$ cat src/rtl/uart_pkg.sv
// Shared UART definitions: state encoding and default frame/oversampling parameters,
// used by the receiver, the transmitter and the baud rate generator.
package uart_pkg;

    localparam int DEFAULT_DATA_BITS  = 8;
    localparam int DEFAULT_OVERSAMPLE = 16;

    typedef enum logic [2:0] {
        ST_IDLE   = 3'd0,
        ST_START  = 3'd1,
        ST_DATA   = 3'd2,
        ST_PARITY = 3'd3,
        ST_STOP   = 3'd4
    } uart_state_t;

endpackage

$ cat src/rtl/uart_rx_sync.sv
// Serial line synchroniser with armed falling-edge (start) detection.
// The detector re-arms only after the line has been seen high on a baud tick.
module uart_rx_sync (
    input  logic clk,
    input  logic rst,
    input  logic baud_tick,
    input  logic rx_in,
    input  logic disarm,
    output logic rxs,
    output logic start_det
);

    logic meta;
    logic armed;

    always_ff @(posedge clk or negedge rst) begin
        if (!rst) begin
            meta <= 1'b1;
            rxs  <= 1'b1;
        end else begin
            meta <= rx_in;
            rxs  <= meta;
        end
    end

    // disarm wins over re-arming so a frame end never counts as having seen the line high
    always_ff @(posedge clk or negedge rst) begin
        if (!rst) begin
            armed <= 1'b1;
        end else if (disarm) begin
            armed <= 1'b0;
        end else if (baud_tick && rxs) begin
            armed <= 1'b1;
        end
    end

    assign start_det = baud_tick && armed && !rxs;

endmodule

$ cat src/rtl/uart_rx.sv
// UART receiver: mid-bit sampling, LSB first, 1-clk valid/error pulses.
// Optional parity bit enabled by defining UART_RX_PARITY_EN.
//   state  | meaning
//   IDLE   | waiting for an armed falling edge
//   START  | confirming start bit at its middle
//   DATA   | sampling DATA_BITS data bits
//   PARITY | sampling parity bit (UART_RX_PARITY_EN only)
//   STOP   | sampling stop bit, issuing result pulse
module uart_rx
    import uart_pkg::*;
#(
    parameter int DATA_BITS  = DEFAULT_DATA_BITS,
    parameter int OVERSAMPLE = DEFAULT_OVERSAMPLE
) (
    input  logic                 clk,
    input  logic                 rst,
    input  logic                 baud_tick,
    input  logic                 rx_in,
    input  logic                 parity_odd,
    output logic [DATA_BITS-1:0] rx_data,
    output logic                 rx_valid,
    output logic                 frame_err,
    output logic                 parity_err,
    output logic                 busy
);

    localparam int TW = $clog2(OVERSAMPLE);
    localparam int BW = $clog2(DATA_BITS + 1);
    localparam logic [TW-1:0] TICK_MID  = TW'(OVERSAMPLE / 2 - 1);
    localparam logic [TW-1:0] TICK_LAST = TW'(OVERSAMPLE - 1);
    localparam logic [BW-1:0] BIT_LAST  = BW'(DATA_BITS - 1);

    uart_state_t          state, state_n;
    logic [TW-1:0]        tick_cnt, tick_n;
    logic [BW-1:0]        bit_cnt, bit_n;
    logic [DATA_BITS-1:0] shreg, shreg_n, data_n;
    logic                 valid_n, ferr_n;
    logic                 disarm;
    logic                 rxs, start_det;
`ifdef UART_RX_PARITY_EN
    logic                 perr, perr_n, perr_out_n;
`endif

    uart_rx_sync u_sync (
        .clk       (clk),
        .rst       (rst),
        .baud_tick (baud_tick),
        .rx_in     (rx_in),
        .disarm    (disarm),
        .rxs       (rxs),
        .start_det (start_det)
    );

    always_ff @(posedge clk or negedge rst) begin
        if (!rst) begin
            state     <= ST_IDLE;
            tick_cnt  <= '0;
            bit_cnt   <= '0;
            shreg     <= '0;
            rx_data   <= '0;
            rx_valid  <= 1'b0;
            frame_err <= 1'b0;
        end else begin
            state     <= state_n;
            tick_cnt  <= tick_n;
            bit_cnt   <= bit_n;
            shreg     <= shreg_n;
            rx_data   <= data_n;
            rx_valid  <= valid_n;
            frame_err <= ferr_n;
        end
    end

`ifdef UART_RX_PARITY_EN
    always_ff @(posedge clk or negedge rst) begin
        if (!rst) begin
            perr       <= 1'b0;
            parity_err <= 1'b0;
        end else begin
            perr       <= perr_n;
            parity_err <= perr_out_n;
        end
    end
`else
    logic unused_parity_odd;
    assign unused_parity_odd = parity_odd;
    assign parity_err        = 1'b0;
`endif

    always_comb begin
        state_n  = state;
        tick_n   = tick_cnt;
        bit_n    = bit_cnt;
        shreg_n  = shreg;
        data_n   = rx_data;
        valid_n  = 1'b0;
        ferr_n   = 1'b0;
        disarm   = 1'b0;
`ifdef UART_RX_PARITY_EN
        perr_n     = perr;
        perr_out_n = 1'b0;
`endif
        if (baud_tick) begin
            case (state)
                ST_IDLE: begin
                    if (start_det) begin
                        state_n = ST_START;
                        tick_n  = '0;
                    end
                end
                ST_START: begin
                    if (tick_cnt == TICK_MID) begin
                        tick_n = '0;
                        bit_n  = '0;
                        state_n = rxs ? ST_IDLE : ST_DATA;
                    end else begin
                        tick_n = tick_cnt + 1'b1;
                    end
                end
                ST_DATA: begin
                    if (tick_cnt == TICK_LAST) begin
                        tick_n  = '0;
                        bit_n   = bit_cnt + 1'b1;
                        shreg_n = {rxs, shreg[DATA_BITS-1:1]};
                        if (bit_cnt == BIT_LAST) begin
`ifdef UART_RX_PARITY_EN
                            state_n = ST_PARITY;
`else
                            state_n = ST_STOP;
`endif
                        end
                    end else begin
                        tick_n = tick_cnt + 1'b1;
                    end
                end
`ifdef UART_RX_PARITY_EN
                ST_PARITY: begin
                    if (tick_cnt == TICK_LAST) begin
                        tick_n  = '0;
                        perr_n  = rxs ^ (^shreg) ^ parity_odd;
                        state_n = ST_STOP;
                    end else begin
                        tick_n = tick_cnt + 1'b1;
                    end
                end
`endif
                ST_STOP: begin
                    if (tick_cnt == TICK_LAST) begin
                        tick_n  = '0;
                        disarm  = 1'b1;
                        state_n = ST_IDLE;
                        if (rxs) begin
                            data_n  = shreg;
                            valid_n = 1'b1;
`ifdef UART_RX_PARITY_EN
                            perr_out_n = perr;
`endif
                        end else begin
                            ferr_n = 1'b1;
                        end
                    end else begin
                        tick_n = tick_cnt + 1'b1;
                    end
                end
                default: begin
                    state_n = ST_IDLE;
                    tick_n  = '0;
                end
            endcase
        end
    end

    assign busy = (state != ST_IDLE);

endmodule

$ cat config.mk
export PLATFORM = ihp-sg13g2
export DESIGN_NAME = uart_rx
export DESIGN_NICKNAME = d
export VERILOG_FILES = /design/src/rtl/uart_pkg.sv /design/src/rtl/uart_rx_sync.sv /design/src/rtl/uart_rx.sv
export SDC_FILE = /design/constraint.sdc
export NUM_CORES = 1
export LEC_CHECK = 0
export ABC_AREA = 1
export BUFFER_PORTS_ARGS = -buffer_cell sg13g2_buf_4
export CAP_MARGIN = 20
export CORE_MARGIN = 20
export CORE_UTILIZATION = 36
export DETAILED_ROUTE_END_ITERATION = 7
export PLACE_DENSITY = 0.62
export SYNTH_ARGS = -nofsm -noshare
export SYNTH_HDL_FRONTEND = slang
export SYNTH_HIERARCHICAL = 1
export SYNTH_SLANG_ARGS = --single-unit
$ cat constraint.sdc
create_clock -name clk -period 0.9 [get_ports clk]
set_input_delay 0.045 -clock clk [delete_from_list [all_inputs] [get_ports clk]]
set_output_delay 0.045 -clock clk [all_outputs]
set_load 0.01 [all_outputs]
==> flow_summary.yaml, run 1 <==
outcome:
  outcome: "finished with violations"
  violations: "negative setup slack"
floorplan:
  core_area_um2: 7225
  die-area_um2: 16160
  pin_count: 17
  initial_core_util_pct: 37.82
  taps: 0
  die_w_um: 127.1
  rows: 22
  die_h_um: 127.1
detailed_routing:
  dr.first_iter.drc_count: 41
  wl_per_cell_um: 16.95
  wl_metal2_mm: 2.432
  drc_errors: 0
  num_vias: 1223
  route.metal4.wl_um: 9
  drt-total-wl_mm: 4.118
  vias_per_cell: 5.033
  drtPass1Iterations: 3
  ant_nets: 0
  wl_metal3_mm: 1.676
sta:
  rsz0062_at_grt: "true"
  fin_crit_ns: 0.9523
  hold_viol: 0
  clock_skew_ns: 0.003726
  whs_ns: 0.03136
  worst_slew_pin_slew_ns: 0.2359
  fin_crit_sh_pct: 105.8
  slew_headroom_pct: 90.59
  max_clock_freq_mhz: 1050
  tns_ns: -0.3732
  layout_setup_ws_ns: -0.05227
  setup_viol: 19
  report.final.slew_viol_count: 0
  fanout_violations: 0
hold_path:
  hold_class: "input port to async pin"
logic_synthesis:
  ys_types: 19
  yosysWarnings: 4
  synth_nets: 178
  synth-seq-cells: 32
  netlist_instances: 173
  synth_area_per_cell_um2: 15.79
  syn_area_um2: 2732
  yosysSeqAreaShare_pct: 57.37
grt:
  antenna_found_initial: 0
  grt_max_degree: 9
  grt_overflow: 0
  grt_use_total_pct: 3.949
  grt_pass1_wl_mm: 6.897
  grt_pass1_vias: 1280
place:
  gp_congestion: 0.4695
  portBuffers: 14
  place_ws_ns: -0.07979
  dp_hpwl_mm: 2.973
setup_path:
  endpoint_kind: "register"
  path_buf_inv: 1
  path_delay_family: "simple AND/OR/NAND/NOR gates"
  critical_path_class: "register to register"
  startpoint_type: "register"
  crit_chain: "nand2_2, nor2_2, nand2_2, nor2_2, nand3_1, buf_2, o21ai_1"
  cp_slowest_cell: "dfrbpq_2"
  critPathRequiredTime_ns: 0.99
  worst_ep_arrival_time_ns: 1.04
  cp_max_fo: 3
  slowest_delay_ns: 0.19
clock_tree:
  cts_tree: "done"
  h-tree-depth: 3
  cts.sinks: 32
  cts-root-buf: "buf_4"
  insertion_delay_ns: 0.22
  path_clk_slew_ns: 0.04
  cts_buffer_depth: 2
  numCtsBuffers: 9
pwr:
  pwr_density_cell_nw_per_um2: 1117
  leakage_nw: 251.0
  worst_ir_drop_vdd_v: 0.007367
finish:
  area_growth_pct: 28.09
  final_layout_size_suffix_gt1_share_pct: 28.81
  antenna_cells: 0
  finish.utilization_pct: 48.44
  fin_nets: 250
job:
  drv_cap: 0
## cells by family (layout without fill, tap and decap cells)
| logic type | count (synthesis) | count (layout) | share of synthesized area [%] |
|---|---|---|---|
| compound gates | 24 | 24 | 7.968 |
| buf+inv | 30 | 100 | 8.367 |
| simple gates | 85 | 85 | 25.50 |
| other cells | 1 | 1 | 0.2656 |
| flops | 32 | 32 | 57.37 |
| xor+xnor | 1 | 1 | 0.5312 |
## flip-flops by register name, summed over array words and instances (netlist names)
register / cells
rx_valid: 1
u_sync/meta: 1
state: 3
shreg: 8
bit_cnt: 4
rx_data: 8
tick_cnt: 4
frame_err: 1
u_sync/rxs: 1
u_sync/armed: 1
## cells in the final DEF (no fill, tap or decap), drive strengths merged
cell | synthesis | routed
buf | 4 | 73
nand2 | 49 | 49
dfrbpq | 32 | 32
inv | 26 | 26
o21ai | 16 | 16
nor2 | 16 | 16
nand3 | 13 | 13
a21oi | 8 | 8
nor3 | 5 | 5
xnor2 | 1 | 1
nor2b | 1 | 1
or2 | 1 | 1
tielo | 1 | 1
dlygate4sd3 | 0 | 1
## layout make-up
type	count	area, um2
timing repair buffer	65	640.5
clock buffer	9	130.6
inverter	26	159.7
multi-input combinational	110	985.2
tie	1	7.258
sequential	32	1577
fill	434	3725
## synthesized netlist by cell type
cell       n  area share (%)
nand3_1   13             4.3
nor3_2     1            0.60
buf_1      1            0.27
nor2_2     3             1.2
nand2_2    7             2.8
buf_16     1             1.7
nor2_1    13             3.5
inv_4      1            0.40
buf_4      2             1.1
tielo      1            0.27
or2_1      1            0.33
inv_1     25             5.0
nand2_1   42              11
nor3_1     4             1.3
dfrbpq_1  32              57
a21oi_1    8             2.7
nor2b_1    1            0.33
o21ai_1   16             5.3
xnor2_1    1            0.53
## where the power goes
part | switching [W] | internal [W]
combinational | 0.000564 | 0.000460
clock | 0.000305 | 0.000364
sequential | 0.0000741 | 0.00214
## routing by layer
metal | up-vias | share of wire [%] | GRT usage [%]
Metal5 | - | 0 | 0
Metal4 | 0 | 0.22 | 0
Metal3 | 4 | 41 | 5.930
Metal2 | 508 | 59 | 10.44
Metal1 | 711 | - | -
## path summary, 6_finish.rpt
check | from | endpoint | slack [ns] | cells past startpoint
worst min register to register | u_sync/meta$_DFF_PN1_ | u_sync/rxs$_DFF_PN1_ | 0.20 | 0
worst min-delay path | rst | rx_valid$_DFF_PN0_ | 0.03 | 1
min in group clk | baud_tick | u_sync/armed$_DFFE_PN1P_ | 0.17 | 5
worst max-delay path | tick_cnt[0]$_DFFE_PN0P_ | rx_data[3]$_DFFE_PN0P_ | -0.05 | 7
worst max register to register | tick_cnt[0]$_DFFE_PN0P_ | rx_data[3]$_DFFE_PN0P_ | -0.05 | 7
max in group asynchronous | rst | rx_data[1]$_DFFE_PN0P_ | 0.57 | 2
## per-stage QoR
step | std cells | total power, W | instance area, um2
2_1_floorplan | 173 | 0.002658 | 2732
6_report | 243 | 0.003911 | 3500
3_5_place_dp | 224 | 0.003005 | 3182
3_3_place_gp | 224 | 0.002998 | 3182
5_1_grt | 243 | 0.004149 | 3500
4_1_cts | 241 | 0.003777 | 3422
## what timing repair did
action	in CTS	in global routing
setup endpoints to repair	24	29
endpoints found under the hold margin	1	0
hold buffers	1	0
pin swaps	5	6
gates resized for setup	15	17
setup buffers	8	7
Power figures use the tool's default switching activity.
==> run 2: changes to the inputs <==
==> constraint.sdc (replaced) <==
create_clock -name clk -period 0.9 [get_ports clk]
set_input_delay 0.045 -clock clk [delete_from_list [all_inputs] [get_ports clk]]
set_output_delay 0.045 -clock clk [all_outputs]
set_load 0.02 [all_outputs]
==> run 2 against run 1 <==
Compared with the run above:
- the flow still finishes with violations (negative setup slack)
- worst setup slack better by 0.011 ns
- maximum frequency up 1.2%
- utilization up 1.0 points
- design area up 2.1%
- sequential power about the same
- critical path depth up 2
- non-clock buffer count up 4
- sequential share of layout area down 0.97 points
- highest routed layer unchanged
==> flow_summary.yaml, run 2 (synthesis results as in run 1) <==
place:
  dp_cells: 222
  portBuffers: 14
  dp_hpwl_mm: 3.096
  gp_congestion: 0.4695
detailed_routing:
  drc_errors: 0
  wl_metal3_mm: 1.776
  drtPass1Iterations: 4
  ant_nets: 0
  drt-total-wl_mm: 4.499
  dr.first_iter.drc_count: 50
  wl_metal2_mm: 2.651
  vias_per_cell: 5.170
  num_vias: 1277
  wl_per_cell_um: 18.21
  route.metal4.wl_um: 70
  top_layer_used: "Metal4"
grt:
  grt_use_total_pct: 4.000
  antenna_found_initial: 0
  grt_pass1_wl_mm: 7.135
  grt_overflow: 0
  grt_max_degree: 9
  grt_pass1_vias: 1266
floorplan:
  initial_core_util_pct: 37.82
  taps: 0
  core_area_um2: 7225
  pin_count: 17
  die_h_um: 127.1
  die-area_um2: 16160
  rows: 22
  die_w_um: 127.1
clock_tree:
  cts_buffer_depth: 2
  cts.sinks: 32
  insertion_delay_ns: 0.22
  h-tree-depth: 3
  path_clk_slew_ns: 0.04
  cts-root-buf: "buf_4"
  cts_tree: "done"
  numCtsBuffers: 9
finish:
  reg.largest.list: "rx_data x8, shreg x8"
  stdcell_count: 247
  antenna_cells: 0
  final_layout_size_suffix_gt1_share_pct: 31.17
  layout_common_cells: "36 x nand2_1, 36 x buf_1, 29 x buf_4"
  area_growth_pct: 30.74
  final.fill_count: 437
  fin_nets: 254
sta:
  rsz0062_at_grt: "true"
  fin_crit_sh_pct: 104.5
  tns_ns: -0.3232
  report.final.slew_viol_count: 0
  setup_viol: 20
  fin_crit_ns: 0.9409
  worst_slew_pin_slew_ns: 0.1430
  hold_viol: 0
  max_clock_freq_mhz: 1063
  clock_skew_ns: 0.005883
  fanout_violations: 0
  layout_setup_ws_ns: -0.04089
  slew_headroom_pct: 94.30
pwr:
  pwr_density_cell_nw_per_um2: 1096
  leakage_nw: 245.7
  worst_ir_drop_vdd_v: 0.009611
setup_path:
  endpoint_kind: "register"
  startpoint_type: "register"
  worst_ep_arrival_time_ns: 1.04
  cp_max_fo: 4
  critical_path_class: "register to register"
  critPathRequiredTime_ns: 1.00
hold_path:
  hold_class: "input port to async pin"
job:
  drv_cap: 0
outcome:
  outcome: "finished with violations"
  violations: "negative setup slack"
-- run 2: cell count changes in the layout (fill, tap and decap cells not counted), sizes merged --
cell	delta
buf	+4
-- run 2: layout make-up --
type | count | area [um2] | area share, %
repair buffers | 69 | 705.8 | 19.76
multi-input cells | 110 | 994.3 | 27.83
tie cells | 1 | 7.258 | 0.2031
flip-flops and latches | 32 | 1575 | 44.08
clock buffers | 9 | 130.6 | 3.657
inverters | 26 | 159.7 | 4.469
-- run 2: critical path: stages (launching register included) --
cell	delay (ns)
dfrbpq_2	0.19
nand2_2	0.06
nor2_2	0.07
nand2_2	0.06
buf_2	0.09
buf_1	0.06
nand2_1	0.05
buf_2	0.11
nand3_1	0.09
nand2_1	0.04
-- run 2: metrics by stage --
step | power, W | hold WS (ns) | util, % | instance area [um2] | setup slack [ns]
floorplan | 0.002673 | 0.09584 | - | 2732 | -0.02446
global placement | 0.002978 | 0.1676 | 44.25 | 3197 | -0.05294
detailed placement | 0.002998 | 0.1668 | 44.25 | 3197 | -0.04460
CTS | 0.003743 | 0.03361 | 47.36 | 3422 | -0.05827
global route | 0.004133 | 0.02181 | 49.45 | 3573 | -0.1442
finish | 0.003916 | 0.03512 | 49.45 | 3573 | -0.04089
-- run 2: routing by layer --
layer   vias to the layer above  track usage [%]
Metal1                      721                -
Metal2                      540            10.97
Metal3                       16            5.707
Metal4                        0                0
Metal5                        -                0
-- run 2: final timing paths --
path / from / to / slack, ns / cells after the start
worst min-delay path: rst / shreg[7]$_DFFE_PN0P_ / 0.04 / 1
min in group clk: baud_tick / u_sync/armed$_DFFE_PN1P_ / 0.19 / 5
worst min register to register: u_sync/meta$_DFF_PN1_ / u_sync/rxs$_DFF_PN1_ / 0.20 / 0
max in group asynchronous: rst / bit_cnt[2]$_DFFE_PN0P_ / 0.66 / 2
worst max register to register: tick_cnt[0]$_DFFE_PN0P_ / bit_cnt[0]$_DFFE_PN0P_ / -0.04 / 9
worst max-delay path: tick_cnt[0]$_DFFE_PN0P_ / bit_cnt[0]$_DFFE_PN0P_ / -0.04 / 9
-- run 2: repair_timing --
action / CTS / global route
setup buffers: 5 / 10
endpoints found under the hold margin: 1 / 0
pin swaps: 1 / 15
hold buffers: 1 / 0
endpoints found under the setup margin: 24 / 30
resized for setup: 9 / 24
-- run 2: report_power, final --
group,switching [W],internal [W]
logic,0.000583,0.000435
clock network,0.000316,0.000365
registers,0.0000789,0.00214
total,0.000978,0.00294
==> run 3: changes to the inputs <==
--- a/config.mk
+++ b/config.mk
@@ -8,6 +8,7 @@
 export ABC_AREA = 1
 export BUFFER_PORTS_ARGS = -buffer_cell sg13g2_buf_4
 export CAP_MARGIN = 20
+export CORE_ASPECT_RATIO = 1.4
 export CORE_MARGIN = 20
 export CORE_UTILIZATION = 36
 export DETAILED_ROUTE_END_ITERATION = 7
==> run 3 against run 2 <==
Compared with the run above:
- flip-flop and latch count stayed put
- utilization up 0.43 points
- critical path depth stayed put
- sequential share of layout area fell by 0.28 points
- highest routed layer unchanged
- critical path type unchanged
- largest cell class unchanged
- clock-buffer cell count unchanged
- first-iteration DRC count grew 14%
- worst setup slack worse by 0.057 ns
- the flow still finishes with violations (negative setup slack)
- design area up 0.76%
- combinational power grew 5%
- cell count fell by 0.81%
- worst hold slack better by 0.0034 ns
==> flow_summary.yaml, run 3 (synthesis results as in run 1) <==
outcome:
  outcome: "finished with violations"
  violations: "negative setup slack"
sta:
  layout_setup_ws_ns: -0.09748
  setup_viol: 28
  tns_ns: -1.472
  hold_viol: 0
  rsz0062_at_grt: "true"
  slew_headroom_pct: 93.54
  fin_crit_sh_pct: 110.8
  fanout_violations: 0
  report.final.slew_viol_count: 0
  clock_skew_ns: 0.009205
  fin_crit_ns: 0.9975
  max_clock_freq_mhz: 1003
  whs_ns: 0.03851
  worst_slew_pin_slew_ns: 0.1620
floorplan:
  taps: 0
  core_area_um2: 7218
  die-area_um2: 16260
  rows: 26
  pin_count: 17
  die_h_um: 143.1
  die_w_um: 113.6
  initial_core_util_pct: 37.86
setup_path:
  critPathRequiredTime_ns: 1.01
  startpoint_type: "register"
  cp_max_fo: 5
  path_buf_inv: 2
  path_delay_family: "simple AND/OR/NAND/NOR gates"
  cp_common_cell: "nand2_2"
  timing.rr.start: "tick_cnt[0]$_DFFE_PN0P_"
  endpoint_kind: "register"
  crit_start: "tick_cnt[0]$_DFFE_PN0P_"
  cp_slowest_cell: "dfrbpq_2"
  worst_ep_arrival_time_ns: 1.11
  slowest_delay_ns: 0.19
  crit_chain: "nand2_2, nor2_2, nand2_2, buf_2, buf_2, a21oi_2, nand2_2, nand2_2, nand2_2"
  critical_path_class: "register to register"
clock_tree:
  cts_tree: "done"
  h-tree-depth: 3
  insertion_delay_ns: 0.22
  cts_buffer_depth: 2
  cts.sinks: 32
  numCtsBuffers: 9
  path_clk_slew_ns: 0.04
  cts-root-buf: "buf_4"
finish:
  stdcell_count: 245
  finish.utilization_pct: 49.87
  layout_commonest_cell: "buf_1"
  layout_common_cells: "36 x buf_1, 29 x nand2_1, 27 x dfrbpq_1"
  final_layout_size_suffix_gt1_share_pct: 34.69
  antenna_cells: 0
  fin_nets: 252
  area_growth_pct: 31.74
  reg.largest.list: "rx_data x8, shreg x8"
grt:
  grt_overflow: 0
  grt.metal2_usage_pct: 11.36
  use_metal3_pct: 6.528
  grt_use_total_pct: 4.324
  grt.busiest_layer: "Metal2"
  grt_max_degree: 9
  grt_pass1_wl_mm: 7.488
  grt_pass1_vias: 1288
  antenna_found_initial: 0
  grt_use_metal4_pct: 0
job:
  drv_cap: 0
detailed_routing:
  vias_per_cell: 5.310
  ant_nets: 0
  num_vias: 1301
  drt-total-wl_mm: 4.631
  wl_per_cell_um: 18.90
  drc_errors: 0
  drtPass1Iterations: 4
  dr.first_iter.drc_count: 57
pwr:
  pwr_density_cell_nw_per_um2: 1108
  power.total_w: 0.003988
  worst_ir_drop_vdd_v: 0.01234
  leakage_nw: 246.1
place:
  dp_cells: 222
  dp_hpwl_mm: 3.152
  portBuffers: 14
  gp_congestion: 0.4807
hold_path:
  hold_class: "input port to async pin"
==> run 3: cell types whose count changed in the layout (fill, tap and decap cells not counted), sizes merged <==
cell / before / now
buf: 77 / 75
==> run 3: power breakdown <==
group          total (W)  switching [W]  internal (W)
registers        0.00222      0.0000803       0.00214
clock network   0.000692       0.000327      0.000365
logic            0.00107       0.000615      0.000459
==> run 3: repair_timing <==
item,in CTS,in global routing
hold endpoints to repair,1,0
pin swaps,10,21
resized for setup,7,37
setup endpoints to repair,22,31
hold buffers,1,0
setup buffers,11,8
==> run 3: final timing paths <==
path	slack (ns)	cells past startpoint	to
setup / recovery	-0.1	9	state[1]$_DFFE_PN0P_
hold / removal	0.04	1	shreg[7]$_DFFE_PN0P_
setup reg to reg	-0.1	9	state[1]$_DFFE_PN0P_
hold reg to reg	0.19	0	u_sync/rxs$_DFF_PN1_
max in group asynchronous	0.63	2	rx_valid$_DFF_PN0_
min in group clk	0.17	5	u_sync/armed$_DFFE_PN1P_
==> run 3: per-layer routing <==
layer / part of all wire, % / wire [um]
Metal5: 0 / 0
Metal4: 3.0 / 140
Metal3: 40 / 1846
Metal2: 57 / 2644
==> run 3: cell type report <==
cell class	count	area, um2
Fill cell	422	3618
Sequential cell	32	1577
Multi-Input combinational cell	110	1032
Timing Repair Buffer	67	694.9
Inverter	26	157.9
Clock buffer	9	130.6
Tie cell	1	7.258
==> run 3: per-stage QoR <==
step / setup slack [ns] / area, um2
after floorplan: -0.02446 / 2732
after global placement: -0.07038 / 3190
after detailed placement: -0.06939 / 3190
after CTS: -0.06859 / 3446
after global routing: -0.1868 / 3600
final: -0.09748 / 3600
==> run 3: worst reg2reg max path, stage by stage, from the launching register on <==
cell and delay, ns:
dfrbpq_2 0.19, nand2_2 0.07, nor2_2 0.08, nand2_2 0.07, buf_2 0.08, buf_2 0.07
a21oi_2 0.12, nand2_2 0.11, nand2_2 0.05, nand2_2 0.04
